**config.mk**
```make
export PLATFORM = ihp-sg13g2
export DESIGN_NAME = ks_xor_stage
export DESIGN_NICKNAME = d
export VERILOG_FILES = /design/src/rtl/stream_cipher_pkg.sv /design/src/rtl/byte_out_reg.sv /design/src/rtl/ks_xor_stage.sv
export SDC_FILE = /design/constraint.sdc
export NUM_CORES = 1
export LEC_CHECK = 0
export BUFFER_PORTS_ARGS = -buffer_cell sg13g2_buf_1
export CAP_MARGIN = 0
export CORE_MARGIN = 20
export CORE_UTILIZATION = 55
export DETAILED_ROUTE_END_ITERATION = 7
export PLACE_DENSITY = 0.83
export SYNTH_ARGS = -nofsm -noshare
export SYNTH_HDL_FRONTEND = slang
export SYNTH_SLANG_ARGS = --single-unit
```
**constraint.sdc**
```tcl
create_clock -name clk -period 1.9 [get_ports clk]
set_input_delay 0 -clock clk [delete_from_list [all_inputs] [get_ports clk]]
set_output_delay 0 -clock clk [all_outputs]
set_load 0.01 [all_outputs]
```
**src/rtl/stream_cipher_pkg.sv**
```systemverilog
// rtl/stream_cipher_pkg.sv - shared types and constants for the keystream XOR stage
package stream_cipher_pkg;

   // Default width of message length and byte counter
   localparam int LEN_W_DEF = 16;

   typedef logic [7:0] byte_t;

   // Framing FSM encoding
   typedef logic [1:0] state_t;
   localparam state_t ST_IDLE  = 2'd0;
   localparam state_t ST_RUN   = 2'd1;
   localparam state_t ST_DRAIN = 2'd2;

endpackage

```
**src/rtl/byte_out_reg.sv**
```systemverilog
// rtl/byte_out_reg.sv - one-deep ciphertext register slice (data + last, valid/ready)
module byte_out_reg
   import stream_cipher_pkg::*;
(
   input  logic  clk,
   input  logic  rst_n,
   input  logic  clr,
   input  logic  load,
   input  byte_t load_data,
   input  logic  load_last,
   input  logic  out_ready,
   output byte_t out_data,
   output logic  out_valid,
   output logic  out_last
);

   // Load wins over drain so a byte can enter while the previous one leaves;
   // data/last are only written on load, so they hold while stalled.
   always_ff @(posedge clk or negedge rst_n) begin
      if (!rst_n) begin
         out_data  <= '0;
         out_valid <= 1'b0;
         out_last  <= 1'b0;
      end else if (clr) begin
         out_valid <= 1'b0;
         out_last  <= 1'b0;
      end else if (load) begin
         out_data  <= load_data;
         out_last  <= load_last;
         out_valid <= 1'b1;
      end else if (out_valid && out_ready) begin
         out_valid <= 1'b0;
         out_last  <= 1'b0;
      end
   end

endmodule

```
**src/rtl/ks_xor_stage.sv**
```systemverilog
// rtl/ks_xor_stage.sv - XORs plaintext with keystream bytes and frames the message
module ks_xor_stage
   import stream_cipher_pkg::*;
#(
   parameter int LEN_W = LEN_W_DEF
) (
   input  logic             clk,
   input  logic             rst_n,
   input  logic             start,
   input  logic [LEN_W-1:0] len_i,
   input  logic             abort,
   input  logic [7:0]       ks_byte,
   output logic             ks_advance,
   input  logic [7:0]       in_data,
   input  logic             in_valid,
   output logic             in_ready,
   output logic [7:0]       out_data,
   output logic             out_valid,
   output logic             out_last,
   input  logic             out_ready,
   output logic             busy,
   output logic             done,
   output logic [LEN_W-1:0] byte_cnt
);

   state_t           state_q;
   logic [LEN_W-1:0] len_q;
   logic             accept;
   logic             is_last;
   logic             handshake;

   // Abort masks acceptance so the keystream is not stepped on the abort cycle
   assign in_ready   = (state_q == ST_RUN) && !abort && (!out_valid || out_ready);
   assign accept     = in_valid && in_ready;
   assign ks_advance = accept;
   assign is_last    = (byte_cnt == len_q - LEN_W'(1));
   assign handshake  = out_valid && out_ready;
   assign busy       = (state_q != ST_IDLE);

   // Framing FSM, byte counter and done pulse
   always_ff @(posedge clk or negedge rst_n) begin
      if (!rst_n) begin
         state_q  <= ST_IDLE;
         len_q    <= '0;
         byte_cnt <= '0;
         done     <= 1'b0;
      end else begin
         done <= 1'b0;
         if (abort) begin
            state_q  <= ST_IDLE;
            byte_cnt <= '0;
         end else begin
            case (state_q)
               ST_IDLE: begin
                  if (start) begin
                     byte_cnt <= '0;
                     if (len_i != '0) begin
                        len_q   <= len_i;
                        state_q <= ST_RUN;
                     end else begin
                        done <= 1'b1;
                     end
                  end
               end
               ST_RUN: begin
                  if (accept) begin
                     byte_cnt <= byte_cnt + LEN_W'(1);
                     if (is_last) state_q <= ST_DRAIN;
                  end
               end
               ST_DRAIN: begin
                  if (handshake) begin
                     state_q <= ST_IDLE;
                     done    <= 1'b1;
                  end
               end
               default: state_q <= ST_IDLE;
            endcase
         end
      end
   end

   byte_out_reg u_out_reg (
      .clk       (clk),
      .rst_n     (rst_n),
      .clr       (abort),
      .load      (accept),
      .load_data (in_data ^ ks_byte),
      .load_last (is_last),
      .out_ready (out_ready),
      .out_data  (out_data),
      .out_valid (out_valid),
      .out_last  (out_last)
   );

endmodule

```
**ihp-sg13g2_excerpts/config.mk**
```make
# From ihp-sg13g2/config.mk (excerpt)
# A value set with ?= is a default, which the design's own settings replace.
export DONT_USE_CELLS += \
sg13g2_lgcp_1 \
sg13g2_sighold \
sg13g2_slgcp_1 \
sg13g2_dfrbp_2
export IO_PLACER_V ?= Metal2
export IO_PLACER_H ?= Metal3
export CORE_MARGIN ?= 17.5
export PLACE_DENSITY ?= 0.65
export MIN_ROUTING_LAYER    ?= Metal2
export MAX_ROUTING_LAYER    ?= Metal5
```
**ihp-sg13g2_excerpts/tech.lef**
```lef
# From ihp-sg13g2/lef/sg13g2_tech.lef (excerpt)
LAYER Metal2
  TYPE ROUTING ;
  DIRECTION VERTICAL ;
  PITCH 0.48 ;
  WIDTH 0.20 ;
END Metal2
LAYER Metal3
  TYPE ROUTING ;
  DIRECTION HORIZONTAL ;
  PITCH 0.42 ;
  WIDTH 0.20 ;
END Metal3
LAYER Metal4
  TYPE ROUTING ;
  DIRECTION VERTICAL ;
  PITCH 0.48 ;
  WIDTH 0.20 ;
END Metal4
LAYER Metal5
  TYPE ROUTING ;
  DIRECTION HORIZONTAL ;
  PITCH 0.42 ;
  WIDTH 0.20 ;
END Metal5
# From ihp-sg13g2/lef/sg13g2_stdcell.lef (excerpt)
SITE CoreSite
  CLASS CORE ;
  SIZE 0.48 BY 3.78 ;
END CoreSite
```
**ihp-sg13g2_excerpts/setRC.tcl**
```tcl
# From ihp-sg13g2/setRC.tcl (excerpt)
# kohm/um and pF/um, for estimates until the routed wires are extracted.
set_layer_rc -layer Metal2 -resistance 2.53519E-03 -capacitance 1.69121E-04
set_layer_rc -layer Metal3 -resistance 1.54329E-03 -capacitance 1.82832E-04
set_layer_rc -layer Metal4 -resistance 6.31424E-04 -capacitance 1.66454E-04
set_layer_rc -layer Metal5 -resistance 6.84051E-04 -capacitance 8.57431E-05
set_wire_rc -signal -resistance 2.07259E-03 -capacitance 1.73072E-04
set_wire_rc -clock -resistance 2.48603E-03 -capacitance 1.44812E-04
```
**ihp-sg13g2_excerpts/cells.lib**
```liberty
/* An excerpt, not the whole library; the values are those that the flow read. Cells: for some kinds
   of gate, the type with the most instances after synthesis of run 1. It also covers part of the
   worst setup path after layout of run 1. Delay tables are given for some arcs of that path, cut to
   the rows and columns near its slews and loads. Where several tables fit an arc's edges, the
   slowest sets its delay; tables that set no delay on this path are left out. The other tables are
   samples, cut to their first index points. Everything else is left out. */
/* ihp-sg13g2/lib/sg13g2_stdcell_typ_1p20V_25C.lib */
library (sg13g2_stdcell_typ_1p20V_25C) {
  delay_model : table_lookup;
  capacitive_load_unit (1,pf);
  leakage_power_unit : "1pW";
  time_unit : "1ns";
  voltage_unit : "1V";
  nom_temperature : 25;
  nom_voltage : 1.2;
  operating_conditions (sg13g2_stdcell_typ_1p20V_25C) {
    process : 1;
    temperature : 25;
    voltage : 1.2;
  }
  lu_table_template (TIMING_DELAY_7x7ds1) {
    variable_1 : input_net_transition;
    variable_2 : total_output_net_capacitance;
  }
  power_lut_template (passive_POWER_7x1ds1) {
    variable_1 : input_transition_time;
  }
  cell (sg13g2_buf_1) {
    area : 7.2576;
    pin (X) {
      direction : "output";
      function : "A";
      timing () {
        related_pin : "A";
        timing_sense : positive_unate;
        timing_type : combinational;
        cell_rise (TIMING_DELAY_7x7ds1) {
          index_1 ("0.0186, 0.0966, 0.174, 0.3294");
          index_2 ("0.039, 0.0648");
          values ( \
            "0.158891, 0.230819", \
            "0.192875, 0.26469", \
            "0.214343, 0.286279", \
            "0.246186, 0.317797" \
          );
        }
        cell_fall (TIMING_DELAY_7x7ds1) {
          index_1 ("0.0186, 0.0966, 0.174");
          index_2 ("0.001, 0.0234");
          values ( \
            "0.0526983, 0.107891", \
            "0.0854813, 0.142136", \
            "0.105421, 0.163464" \
          );
        }
      }
    }
    pin (A) {
      direction : "input";
      capacitance : 0.00226339;
    }
  }
  cell (sg13g2_dfrbpq_1) {
    area : 48.9888;
    cell_leakage_power : 510.516;
    pin (Q) {
      direction : "output";
      function : "IQ";
    }
    pin (CLK) {
      direction : "input";
      capacitance : 0.00276968;
      internal_power () {
        rise_power (passive_POWER_7x1ds1) {
          index_1 ("0.0186, 0.0966, 0.174");
          values ( \
            "0.0110468, 0.0106605, 0.0106869" \
          );
        }
      }
    }
    pin (D) {
      direction : "input";
      capacitance : 0.00141962;
    }
    pin (RESET_B) {
      direction : "input";
      capacitance : 0.00508666;
    }
    ff (IQ,IQN) {
      clear : "RESET_B'";
      clocked_on : "CLK";
      next_state : "D";
    }
  }
  cell (sg13g2_dlygate4sd3_1) {
    area : 16.3296;
    pin (X) {
      direction : "output";
      function : "A";
      timing () {
        related_pin : "A";
        timing_sense : positive_unate;
        timing_type : combinational;
        cell_fall (TIMING_DELAY_7x7ds1) {
          index_1 ("0.0186, 0.0966, 0.174");
          index_2 ("0.001, 0.0234");
          values ( \
            "0.35893, 0.437052", \
            "0.402075, 0.480173", \
            "0.438218, 0.516379" \
          );
        }
      }
    }
    pin (A) {
      direction : "input";
      capacitance : 0.00150175;
    }
  }
  cell (sg13g2_mux2_1) {
    area : 18.144;
    pin (X) {
      direction : "output";
      function : "(!S*A0)+(S*A1)";
      timing () {
        related_pin : "S";
        timing_sense : negative_unate;
        timing_type : combinational;
        when : "(A0 * !A1)";
        cell_fall (TIMING_DELAY_7x7ds1) {
          index_1 ("0.174, 0.3294");
          index_2 ("0.001, 0.0234");
          values ( \
            "0.193266, 0.259153", \
            "0.223782, 0.289763" \
          );
        }
      }
    }
    pin (A0) {
      direction : "input";
      capacitance : 0.00278055;
    }
    pin (A1) {
      direction : "input";
      capacitance : 0.00288461;
    }
    pin (S) {
      direction : "input";
      capacitance : 0.00505031;
    }
  }
  cell (sg13g2_nand2_1) {
    area : 7.2576;
    cell_leakage_power : 81.2456;
    pin (Y) {
      direction : "output";
      function : "!(A*B)";
    }
    pin (A) {
      direction : "input";
      capacitance : 0.00288593;
    }
    pin (B) {
      direction : "input";
      capacitance : 0.00297812;
    }
  }
  cell (sg13g2_nand4_1) {
    area : 10.8864;
    pin (Y) {
      direction : "output";
      function : "!(A*B*C*D)";
      timing () {
        related_pin : "C";
        timing_sense : negative_unate;
        timing_type : combinational;
        cell_fall (TIMING_DELAY_7x7ds1) {
          index_1 ("0.0966, 0.174");
          index_2 ("0.001, 0.0234, 0.039");
          values ( \
            "0.10484, 0.287102, 0.410026", \
            "0.122763, 0.31317, 0.436788" \
          );
        }
      }
      timing () {
        related_pin : "D";
        timing_sense : negative_unate;
        timing_type : combinational;
        cell_rise (TIMING_DELAY_7x7ds1) {
          index_1 ("0.174, 0.3294");
          index_2 ("0.001, 0.0234, 0.039");
          values ( \
            "0.0875561, 0.180406, 0.228904", \
            "0.114669, 0.238489, 0.297781" \
          );
        }
      }
    }
    pin (A) {
      direction : "input";
      capacitance : 0.00287103;
    }
    pin (B) {
      direction : "input";
      capacitance : 0.00301034;
    }
    pin (C) {
      direction : "input";
      capacitance : 0.00302907;
    }
    pin (D) {
      direction : "input";
      capacitance : 0.00299934;
    }
  }
  cell (sg13g2_nor4_1) {
    area : 10.8864;
    pin (Y) {
      direction : "output";
      function : "!(A+B+C+D)";
      timing () {
        related_pin : "C";
        timing_sense : negative_unate;
        timing_type : combinational;
        cell_rise (TIMING_DELAY_7x7ds1) {
          index_1 ("0.0186, 0.0966");
          index_2 ("0.001, 0.0234, 0.039");
          values ( \
            "0.0976314, 0.364548, 0.54786", \
            "0.121566, 0.390387, 0.574334" \
          );
        }
      }
    }
    pin (A) {
      direction : "input";
      capacitance : 0.00298675;
    }
    pin (B) {
      direction : "input";
      capacitance : 0.003003;
    }
    pin (C) {
      direction : "input";
      capacitance : 0.00297233;
    }
    pin (D) {
      direction : "input";
      capacitance : 0.00283259;
    }
  }
  cell (sg13g2_o21ai_1) {
    area : 9.072;
    cell_leakage_power : 126.64;
    pin (Y) {
      direction : "output";
      function : "!((A1+A2)*B1)";
    }
    pin (A1) {
      direction : "input";
      capacitance : 0.00337155;
    }
    pin (A2) {
      direction : "input";
      capacitance : 0.0033406;
    }
    pin (B1) {
      direction : "input";
      capacitance : 0.00320963;
    }
  }
}
```
* Use of the excerpt's cells after synthesis of run 1
** Instances and area
- dfrbpq_1 :: count 45, total area 2204.5 sq um
- o21ai_1 :: count 43, total area 390.1 sq um
- nand2_1 :: count 23, total area 166.9 sq um
- mux2_1 :: count 19, total area 344.7 sq um
- nand4_1 :: count 13, total area 141.5 sq um
- buf_1 :: count 10, total area 72.6 sq um
- nor4_1 :: count 8, total area 87.1 sq um
- other types (24) :: count 131, total area 1339.0 sq um
- all cells :: count 292, total area 4746.4 sq um

* Cell delays on the worst setup path of the routed design of run 1
Extracted parasitics: loads include the wires, and delays are computed at the effective capacitance, not at the whole load.
** Start of the path
- Path type :: in2reg
- Input arrival :: 0.0000 ns
** Arcs
- dlygate4sd3_1 :: timing arc A->X, edge in and out fall->fall, wire delay to the input 0.0000 ns, input slew 0.0001 ns, fanout 1, load capacitance 0.0042 pF, cell delay 0.3598 ns
- buf_1 :: timing arc A->X, edge in and out fall->fall, wire delay to the input 0.0000 ns, input slew 0.0402 ns, fanout 2, load capacitance 0.0153 pF, cell delay 0.0970 ns
- nor4_1 :: timing arc C->Y, edge in and out fall->rise, wire delay to the input 0.0003 ns, input slew 0.0559 ns, fanout 1, load capacitance 0.0069 pF, cell delay 0.1797 ns
- nand4_1 :: timing arc C->Y, edge in and out rise->fall, wire delay to the input 0.0001 ns, input slew 0.1723 ns, fanout 2, load capacitance 0.0135 pF, cell delay 0.2282 ns
- nand4_1 :: timing arc D->Y, edge in and out fall->rise, wire delay to the input 0.0002 ns, input slew 0.1861 ns, fanout 2, load capacitance 0.0128 pF, cell delay 0.1395 ns
- buf_1 :: timing arc A->X, edge in and out rise->rise, wire delay to the input 0.0002 ns, input slew 0.1018 ns, fanout 7, load capacitance 0.0408 pF, cell delay 0.1990 ns
- buf_1 :: timing arc A->X, edge in and out rise->rise, wire delay to the input 0.0002 ns, input slew 0.1715 ns, fanout 7, load capacitance 0.0444 pF, cell delay 0.2285 ns
- mux2_1 :: timing arc S->X, edge in and out rise->fall, wire delay to the input 0.0004 ns, input slew 0.1863 ns, fanout 1, load capacitance 0.0063 pF, cell delay 0.2114 ns
** End of the path
- Data arrival time :: 1.6447 ns
- Data required time :: 2.0126 ns
- Path slack :: 0.3680 ns

==> results.sh, run 1 <==
export IMPL_synth_net_count=330
export IMPL_cts_tree="done"
export IMPL_power_density_mw_per_mm2=387
export IMPL_yosys_top_cells_area="dfrbpq_1, o21ai_1, mux2_1, xnor2_1, nand2_1"
export IMPL_cts_made_buffers=9
export IMPL_p_leak_nw=169
export IMPL_grt_max_degree=9
export IMPL_worst_hold_slack_ns=0.0187
export IMPL_synth_top_area_share=0.464
export IMPL_cp_startpoint="len_i[14]"
export IMPL_ys_ff_latch=45
export IMPL_r2r_setup_slack_ns=0.45
export IMPL_cts_setup_buffers=0
export IMPL_hold_class="input port to flop"
export IMPL_clock_skew_ns=0.00577
export IMPL_comb_power_share=0.174
export IMPL_die_y_um=133
export IMPL_grt_pass1_wl_um=17500
export IMPL_final_common_cell="buf_1"
export IMPL_worstPathMaxFanout=7
export IMPL_crit_end="len_q[5]"
export IMPL_antenna_left=0
export IMPL_yosysTopAreaCell="dfrbpq_1"
export IMPL_p_sw_frac=0.214
export IMPL_reg2reg_depth=6
export IMPL_core_mm2=0.00805
export IMPL_peakVddDrop_v=0.00408
export IMPL_nFillCells=351
export IMPL_tns_ns=0
export IMPL_portBuffers=67
export IMPL_place_congestion=0.511
export IMPL_drt_total_wl_um=11400
export IMPL_vias=2647
export IMPL_start_util=0.589
export IMPL_drt_iter0_markers=193
export IMPL_finalPower_mw=2.32
export IMPL_synth_seq_area_share=0.464
export IMPL_power_share_sequential=0.656
export IMPL_postLayoutSetupSlackWorst_ns=0.368
export IMPL_dieArea_mm2=0.0177
export IMPL_fin_area_mm2=0.00598
export IMPL_drc=0
export IMPL_outcome="finished, final reports clean"
export IMPL_period_needed_ns=1.53
export IMPL_placed_area_mm2=0.00529
export IMPL_wl_per_cell_um=27.4
export IMPL_crit_arrival_ns=1.64
export IMPL_track_usage=0.0893
export IMPL_grt_overflow=0
export IMPL_row_count=23
export IMPL_ys_types=31
export IMPL_criticalPathCategory="input port to flop"
export IMPL_grt_pass1_vias=2651
export IMPL_pwr_share_clk=0.170
export IMPL_clkTransAtPathRegs_ns=0.05
export IMPL_required_ns=2.01
export IMPL_r2r_start="len_q[1]"
export IMPL_clock_sinks=45
export IMPL_hold_buffers=33
export IMPL_clk_path_buf_depth=2
export IMPL_insertion_delay_ns=0.23
export IMPL_tightest_slew_ns=0.370
export IMPL_drive_gt1_frac=0.0313
export IMPL_internal_power_mw=1.82
export IMPL_syn_to_final_growth_pct=26.0
export IMPL_cts_resized=0
export IMPL_fp_dieW_um=133
export IMPL_yosys_warnings=1
export IMPL_final_nets=452
export IMPL_start_kind="input port"
export IMPL_final_core_util=0.743
export IMPL_fin_crit_sh=0.806
export IMPL_drv_slew=0
export IMPL_crit_path_end_kind="flop"
export IMPL_final_cell_mix="buf_1, dfrbpq_1, o21ai_1, dlygate4sd3_1, nand2_1"
export IMPL_h_tree_depth=3
export IMPL_maxCapViolCount=0
export IMPL_rsz0062_at_grt="no"
export IMPL_placed_cells=370
export IMPL_relSlewSlack=0.852
export IMPL_syn_inst=292
export IMPL_drtPass1Iterations=4
export IMPL_antenna_found_initial=0
export IMPL_fmax_ghz=0.653
export IMPL_finalSetupViolCount=0
export IMPL_rr_endpoint="state_q[0]"
export IMPL_diodes=0
export IMPL_cts_root_buf="buf_4"
export IMPL_hold_viol=0
export IMPL_place_worst_setup_slack_ns=0.466
export IMPL_taps=0
export IMPL_io_pins=68
export IMPL_vias_per_cell=6.38
export IMPL_drv_fanout=0
export IMPL_netSwitchingPower_mw=0.495
export IMPL_dp_hpwl_um=8270
export IMPL_stdcell_count=415
export IMPL_synth_area_mm2=0.00475
export IMPL_avgSynthCellArea_um2=16.3
==> synth_stat cells <==
cell,number
dfrbpq_1,45
o21ai_1,43
nand2_1,23
mux2_1,19
nor2_1,17
inv_1,16
xnor2_1,16
a21oi_1,15
nand4_1,13
nor3_1,13
nand3_1,11
buf_1,10
nor4_1,8
nand3b_1,5
nand2b_1,4
or2_1,4
and2_1,3
and4_1,3
nor2b_1,3
or3_1,3
or4_1,3
xor2_1,3
a21o_1,2
and3_1,2
nor4_2,2
a221oi_1,1
a22oi_1,1
buf_2,1
buf_8,1
nor3_2,1
or3_2,1
==> metal layers <==
| metal | wire length [um] | up-vias | track usage |
|---|---|---|---|
| Metal3 | 4890 | 104 | 0.134 |
| Metal1 | - | 1325 | - |
| Metal5 | 0 | - | 0 |
| Metal4 | 577 | 0 | 0.00107 |
| Metal2 | 5890 | 1218 | 0.235 |
==> registers in the layout, summed over array words and instances, names as in the netlist <==
name,flops
len_q,16
u_out_reg.out_last,1
state_q,2
done,1
byte_cnt,16
u_out_reg.out_valid,1
u_out_reg.out_data,8
==> kinds of logic after synthesis <==
group,share of synthesized area
simple gates,0.243
compound gates,0.122
flops,0.464
buf+inv,0.0405
xor+xnor,0.0581
mux,0.0726
==> power by group through the flow <==
stage	sequential, mW	clock, mW	combinational (mW)
after floorplan	1.52	0	0.219
after global placement	1.53	0	0.331
after detailed placement	1.53	0	0.344
after CTS	1.52	0.396	0.397
after global routing	1.53	0.430	0.440
final	1.52	0.393	0.403
==> critical path, cell delays in order <==
cell	delay, ns
dlygate4sd3_1	0.36
buf_1	0.10
nor4_1	0.18
nand4_1	0.23
nand4_1	0.14
buf_1	0.20
buf_1	0.23
mux2_1	0.21
==> worst min-delay path by stage <==
stage               depth (start not counted)  startpoint                   to  slack, ns
finish                                      3   out_ready  u_out_reg.out_valid       0.02
global route                                3   out_ready  u_out_reg.out_valid       0.02
floorplan                                   1       abort  u_out_reg.out_valid       0.08
detailed placement                          3   len_i[10]            len_q[10]       0.19
CTS                                         3   out_ready  u_out_reg.out_valid      0.009
global placement                            3   len_i[10]            len_q[10]       0.18
==> layout make-up <==
class                      instances  area (um2)  share of cell area
multi-input combinational        219        2350               0.393
sequential                        45        2200               0.369
timing repair buffer             123        1190               0.199
clock buffer                       9         131              0.0218
inverter                          16        87.1              0.0146
clock inverter                     3        16.3             0.00273
Power figures use the tool's default switching activity.
==> inputs of run 2 (changes only) <==
ABC_AREA = 1   (was default)
CORE_UTILIZATION = 54   (was 55)
PLACE_DENSITY = 0.82   (was 0.83)
clock period = 1.6 ns   (was 1.9 ns; I/O delays follow)
==> run 2 against run 1 <==
Net effect: the flow now finishes with violations (negative setup slack); first-iteration DRC count up 22%; flip-flop and latch count stayed put; cell area is 8.0% higher; routed wire length up 9.9%; non-clock buffer count increased by 58; critical endpoint is now state_q[0]; combinational power rose to 2.9 times the previous value; die area fell by 1.8%.
==> results.sh, run 2 <==
export IMPL_clk_path_buf_depth=2
export IMPL_criticalPathCategory="flop to flop"
export IMPL_ys_types=26
export IMPL_dieArea_mm2=0.0174
export IMPL_wl_per_cell_um=24.7
export IMPL_drt_total_wl_um=12500
export IMPL_finalPower_mw=3.78
export IMPL_required_ns=1.72
export IMPL_fin_crit_sh=1.16
export IMPL_dp_hpwl_um=7670
export IMPL_start_util=0.573
export IMPL_yosys_warnings=1
export IMPL_fp_dieW_um=132
export IMPL_synth_comb_area_leader="simple AND/OR/NAND/NOR gates"
export IMPL_hold_viol=0
export IMPL_period_needed_ns=1.85
export IMPL_grt_overflow=0
export IMPL_row_count=23
export IMPL_cts_made_buffers=9
export IMPL_drc=0
export IMPL_drv_fanout=0
export IMPL_start_kind="flop"
export IMPL_avgSynthCellArea_um2=14.4
export IMPL_syn_to_final_growth_pct=42.2
export IMPL_drt_iter0_markers=236
export IMPL_insertion_delay_ns=0.23
export IMPL_vias=2923
export IMPL_hold_class="input port to asynchronous set/reset pin"
export IMPL_timing_critical_path_buf_inv=1
export IMPL_portBuffers=67
export IMPL_h_tree_depth=3
export IMPL_fmax_ghz=0.541
export IMPL_finalSetupViolCount=5
export IMPL_grt_max_degree=9
export IMPL_wl_metal3_um=4640
export IMPL_drive_gt1_frac=0.138
export IMPL_drv_slew=0
export IMPL_final_nets=539
export IMPL_slowest_stage="nand3_1"
export IMPL_diodes=0
export IMPL_ys_flop_type="dfrbpq_1"
export IMPL_top_regs="byte_cnt: 16 flops, len_q: 16 flops, u_out_reg.out_data: 8 flops"
export IMPL_syn_inst=316
export IMPL_clkTransAtPathRegs_ns=0.05
export IMPL_outcome="finished, violations left"
export IMPL_grt_pass1_vias=2794
export IMPL_power_density_mw_per_mm2=585
export IMPL_synth_seq_area_share=0.485
export IMPL_violations="negative setup slack"
export IMPL_track_usage=0.0933
export IMPL_peakVddDrop_v=0.0128
export IMPL_p_leak_nw=146
export IMPL_yosys_top_cells_area="dfrbpq_1, nand2_1, xnor2_1, nor2_1, inv_1"
export IMPL_final_cell_mix="buf_1, nand2_1, dfrbpq_1, inv_1, dlygate4sd3_1"
export IMPL_grt_pass1_wl_um=18000
export IMPL_synth_mux_area_frac=0.0204
export IMPL_metal2_length_um=6620
export IMPL_place_congestion=0.539
export IMPL_crit_family="simple AND/OR/NAND/NOR gates"
export IMPL_die_y_um=132
export IMPL_drtPass1Iterations=4
export IMPL_placed_cells=427
export IMPL_taps=0
export IMPL_stdcell_count=506
export IMPL_rsz0062_at_grt="yes"
export IMPL_crit_path_end_kind="flop"
export IMPL_io_pins=68
export IMPL_cts_tree="done"
export IMPL_yosysTopAreaCell="dfrbpq_1"
export IMPL_tightest_slew_ns=0.285
export IMPL_worstPathMaxFanout=4
export IMPL_crit_chain="nor2_2 > nand3_1 > buf_1 > nor3_2 > nand3_1 > nor3_2 > nand3_1 > nand2_1 > nand2_1 > xnor2_1 > nor2b_2 > nand3_1 > nand2_2 > nand2_2 > nand2_2 > nand2_2"
export IMPL_clock_sinks=45
export IMPL_crit_arrival_ns=1.97
export IMPL_ys_ff_latch=45
export IMPL_postLayoutSetupSlackWorst_ns=-0.250
export IMPL_antenna_left=0
export IMPL_synth_top_area_share=0.485
export IMPL_synth_xor_area_frac=0.0703
export IMPL_clock_skew_ns=0.00818
export IMPL_worst_hold_slack_ns=0.0450
export IMPL_final_common_cell="buf_1"
export IMPL_critical_path_max_stage_delay_ns=0.20
export IMPL_yosysMostFrequentCell="nand2_1"
export IMPL_synth_area_mm2=0.00454
export IMPL_synth_net_count=354
export IMPL_antenna_found_initial=0
export IMPL_synth_compound_area_frac=0.0883
export IMPL_wl_metal4_um=1230
export IMPL_synthSimpleGateAreaFrac=0.270
export IMPL_core_mm2=0.00793
export IMPL_vias_per_cell=5.78
export IMPL_relSlewSlack=0.886
export IMPL_cts_root_buf="buf_4"
export IMPL_maxCapViolCount=0
export IMPL_netlist_top_cells_count="nand2_1, dfrbpq_1, inv_1, nor2_1, nand3_1"
==> run 2: metal layers <==
metal / GRT usage / up-vias / share of wire
Metal5: 0 / - / 0
Metal4: 0.0135 / 0 / 0.098
Metal3: 0.124 / 169 / 0.37
Metal2: 0.255 / 1329 / 0.53
Metal1: - / 1425 / -
==> run 2: kinds of logic (layout without fill, tap and decap cells) <==
family	Yosys count	count (layout)
and+or+nand+nor	149	149
buffers and inverters	52	242
xor gates and xnor gates	22	22
AOI/OAI and AO/OA	43	43
muxes	5	5
DFF	45	45
==> run 2: repair_timing <==
item                                   in CTS  in global routing
setup buffers                              25                  8
hold buffers                               35                  0
pin swaps                                  12                 20
endpoints found under the hold margin      26                  0
setup endpoints to repair                   5                 18
resized for setup                          12                 30
==> run 2: final timing paths <==
check / from / endpoint / slack, ns / depth (start not counted)
worst max-delay path: len_q[1] / state_q[0] / -0.25 / 16
worst max register to register: len_q[1] / state_q[0] / -0.25 / 16
min in group clk: out_ready / u_out_reg.out_last / 0.12 / 4
worst min-delay path: rst_n / byte_cnt[15] / 0.05 / 1
max in group asynchronous: rst_n / len_q[2] / 1.07 / 3
worst min register to register: u_out_reg.out_data[0] / u_out_reg.out_data[0] / 0.29 / 2
==> run 2: report_power, final <==
group	total (mW)	internal, mW	switching, mW
Clock	0.501	0.241	0.261
Sequential	2.12	1.96	0.151
Combinational	1.16	0.494	0.671
==> run 2: stage by stage <==
step           area [um2]  worst slack, ns  TNS [ns]   util
6_report             6460           -0.250    -0.816  0.815
5_1_grt              6460           -0.402     -1.93  0.815
4_1_cts              6340           -0.103    -0.285  0.800
3_5_place_dp         5370           -0.133    -0.366  0.678
3_3_place_gp         5370          -0.0809    -0.164  0.678
2_1_floorplan        4570           -0.106    -0.245      -
==> run 2: final cells by class <==
class / count / area [um2]
clock buffers: 13 / 160
multi-input cells: 219 / 2160
fillers: 290 / 1470
clock inverters: 3 / 16.3
repair buffers: 181 / 1640
inverters: 45 / 265
flip-flops and latches: 45 / 2210
==> inputs of run 3 (changes only) <==
CORE_MARGIN = default   (was 20)
==> run 3 against run 2 <==
Net effect: the flow still finishes with violations (negative setup slack); sequential share of layout area increased by 0.70 points; clock skew decreased by 0.0023 ns; maximum frequency increased by 1.1%; cell area decreased by 2.1%; clock power increased by 1%; worst hold slack improved by 0.074 ns; via count decreased by 2.1%; core utilization decreased by 1.7 points; setup slack improved by 0.021 ns; global-route usage increased by 0.86 points; clock-buffer cell count unchanged; register-to-register slack improved by 0.02 ns; largest cell class unchanged; largest power group unchanged.
==> results.sh, run 3 (same netlist as run 2, synthesis figures left out) <==
export IMPL_fmax_ghz=0.547
export IMPL_die_y_um=127
export IMPL_critical_path_max_stage_delay_ns=0.19
export IMPL_drt_iter0_markers=229
export IMPL_stdcell_count=490
export IMPL_hold_class="input port to flop"
export IMPL_placed_cells=419
export IMPL_crit_chain="nor2_2 > nand3_1 > nor3_2 > nand3_1 > nor3_2 > nand3_1 > buf_1 > nor2_2 > nand3_1 > nand2_1 > nand2_1 > nand2_1 > nand3_1 > nand2_2 > nand3_1 > nand2_1"
export IMPL_start_kind="flop"
export IMPL_nFillCells=301
export IMPL_cts_root_buf="buf_4"
export IMPL_h_tree_depth=3
export IMPL_antenna_found_initial=0
export IMPL_slowest_stage="dfrbpq_2"
export IMPL_clock_sinks=45
export IMPL_syn_to_final_growth_pct=39.2
export IMPL_crit_family="simple AND/OR/NAND/NOR gates"
export IMPL_crit_path_end_kind="flop"
export IMPL_fp_dieW_um=127
export IMPL_row_count=23
export IMPL_postLayoutSetupSlackWorst_ns=-0.229
export IMPL_core_mm2=0.00793
export IMPL_tightest_slew_ns=0.270
export IMPL_drtPass1Iterations=4
export IMPL_top_regs="byte_cnt: 16 flops, len_q: 16 flops, u_out_reg.out_data: 8 flops"
export IMPL_worst_hold_startpoint="start"
export IMPL_maxCapViolCount=0
export IMPL_portBuffers=67
export IMPL_place_congestion=0.544
export IMPL_clock_skew_ns=0.00584
export IMPL_dp_hpwl_um=7530
export IMPL_peakVddDrop_v=0.00948
export IMPL_hold_viol=0
export IMPL_diodes=0
export IMPL_violations="negative setup slack"
export IMPL_start_util=0.573
export IMPL_grt_pass1_vias=2831
export IMPL_required_ns=1.71
export IMPL_relSlewSlack=0.892
export IMPL_drv_fanout=0
export IMPL_final_common_cell="buf_1"
export IMPL_crit_arrival_ns=1.94
export IMPL_io_pins=68
export IMPL_drive_gt1_frac=0.131
export IMPL_vias=2862
export IMPL_vias_per_cell=5.84
export IMPL_cts_tree="done"
export IMPL_final_nets=523
export IMPL_drc=0
export IMPL_grt_overflow=0
export IMPL_final_cell_mix="buf_1, nand2_1, dfrbpq_1, inv_1, dlygate4sd3_1"
export IMPL_wl_per_cell_um=24.5
export IMPL_p_leak_nw=150
export IMPL_clkTransAtPathRegs_ns=0.05
export IMPL_multi_input_comb_area_mm2=0.00213
export IMPL_finalPower_mw=3.76
export IMPL_cts_made_buffers=9
export IMPL_clk_path_buf_depth=2
export IMPL_cp_common_cell="nand3_1"
export IMPL_taps=0
export IMPL_timing_critical_path_buf_inv=1
export IMPL_grt_pass1_wl_um=17900
export IMPL_outcome="finished, violations left"
export IMPL_period_needed_ns=1.83
export IMPL_power_density_mw_per_mm2=595
export IMPL_finalSetupViolCount=6
export IMPL_r2r_start="len_q[0]"
export IMPL_worstPathMaxFanout=3
export IMPL_drv_slew=0
export IMPL_antenna_left=0
export IMPL_track_usage=0.102
export IMPL_dieArea_mm2=0.0161
export IMPL_rsz0062_at_grt="yes"
export IMPL_grt_max_degree=9
export IMPL_fin_crit_sh=1.14
export IMPL_drt_total_wl_um=12000
export IMPL_cp_startpoint="len_q[0]"
export IMPL_final_core_util=0.798
export IMPL_regArea_mm2=0.00221
export IMPL_place_worst_setup_slack_ns=-0.164
export IMPL_insertion_delay_ns=0.23
export IMPL_worst_hold_slack_ns=0.119
export IMPL_criticalPathCategory="flop to flop"
[run 3: cell count changes in the layout (fill, tap and decap cells not counted), sizes merged]
| cell | previous run | this run |
|---|---|---|
| buf | 159 | 143 |
[run 3: metrics by stage]
stage          setup TNS (ns)  cell area (um2)
2_1_floorplan          -0.245             4570
3_3_place_gp           -0.239             5320
3_5_place_dp           -0.440             5320
4_1_cts                -0.398             6140
5_1_grt                 -1.67             6330
6_report               -0.780             6330
[run 3: worst min-delay path: cells and delay by family]
family                 cells  cell delay (ns)
and+or+nand+nor            2             0.14
buffers and inverters      2             0.18
[run 3: per-layer routing]
metal / global-route usage / vias up / wire, um
Metal4: 0.0175 / 0 / 1310
Metal3: 0.136 / 175 / 4440
Metal2: 0.273 / 1283 / 6270
Metal1: - / 1404 / -
Metal5: 0 / - / 0
[run 3: cell type report]
class	instances	area share
inverter	45	0.0419
clock buffer	13	0.0252
multi-input combinational	219	0.337
timing repair buffer	165	0.243
sequential	45	0.350
clock inverter	3	0.00258
[run 3: path summary, 6_finish.rpt]
path | end | depth (start not counted) | slack, ns
worst max-delay path | state_q[1] | 16 | -0.23
worst min-delay path | state_q[0] | 4 | 0.12
worst max register to register | state_q[1] | 16 | -0.23
worst min register to register | u_out_reg.out_data[1] | 2 | 0.30
max in group asynchronous | byte_cnt[10] | 4 | 0.74
min in group asynchronous | byte_cnt[14] | 2 | 0.37
[run 3: what timing repair did]
action	CTS	global route
pin swaps	5	19
hold buffers	34	1
hold endpoints to repair	25	3
resized for setup	9	25
setup buffers	8	12
setup endpoints to repair	5	19
[run 3: power by group]
group / total (mW) / switching [mW] / internal (mW)
clock: 0.507 / 0.266 / 0.241
combinational: 1.14 / 0.653 / 0.486
sequential: 2.12 / 0.152 / 1.96
total: 3.76 / 1.07 / 2.69
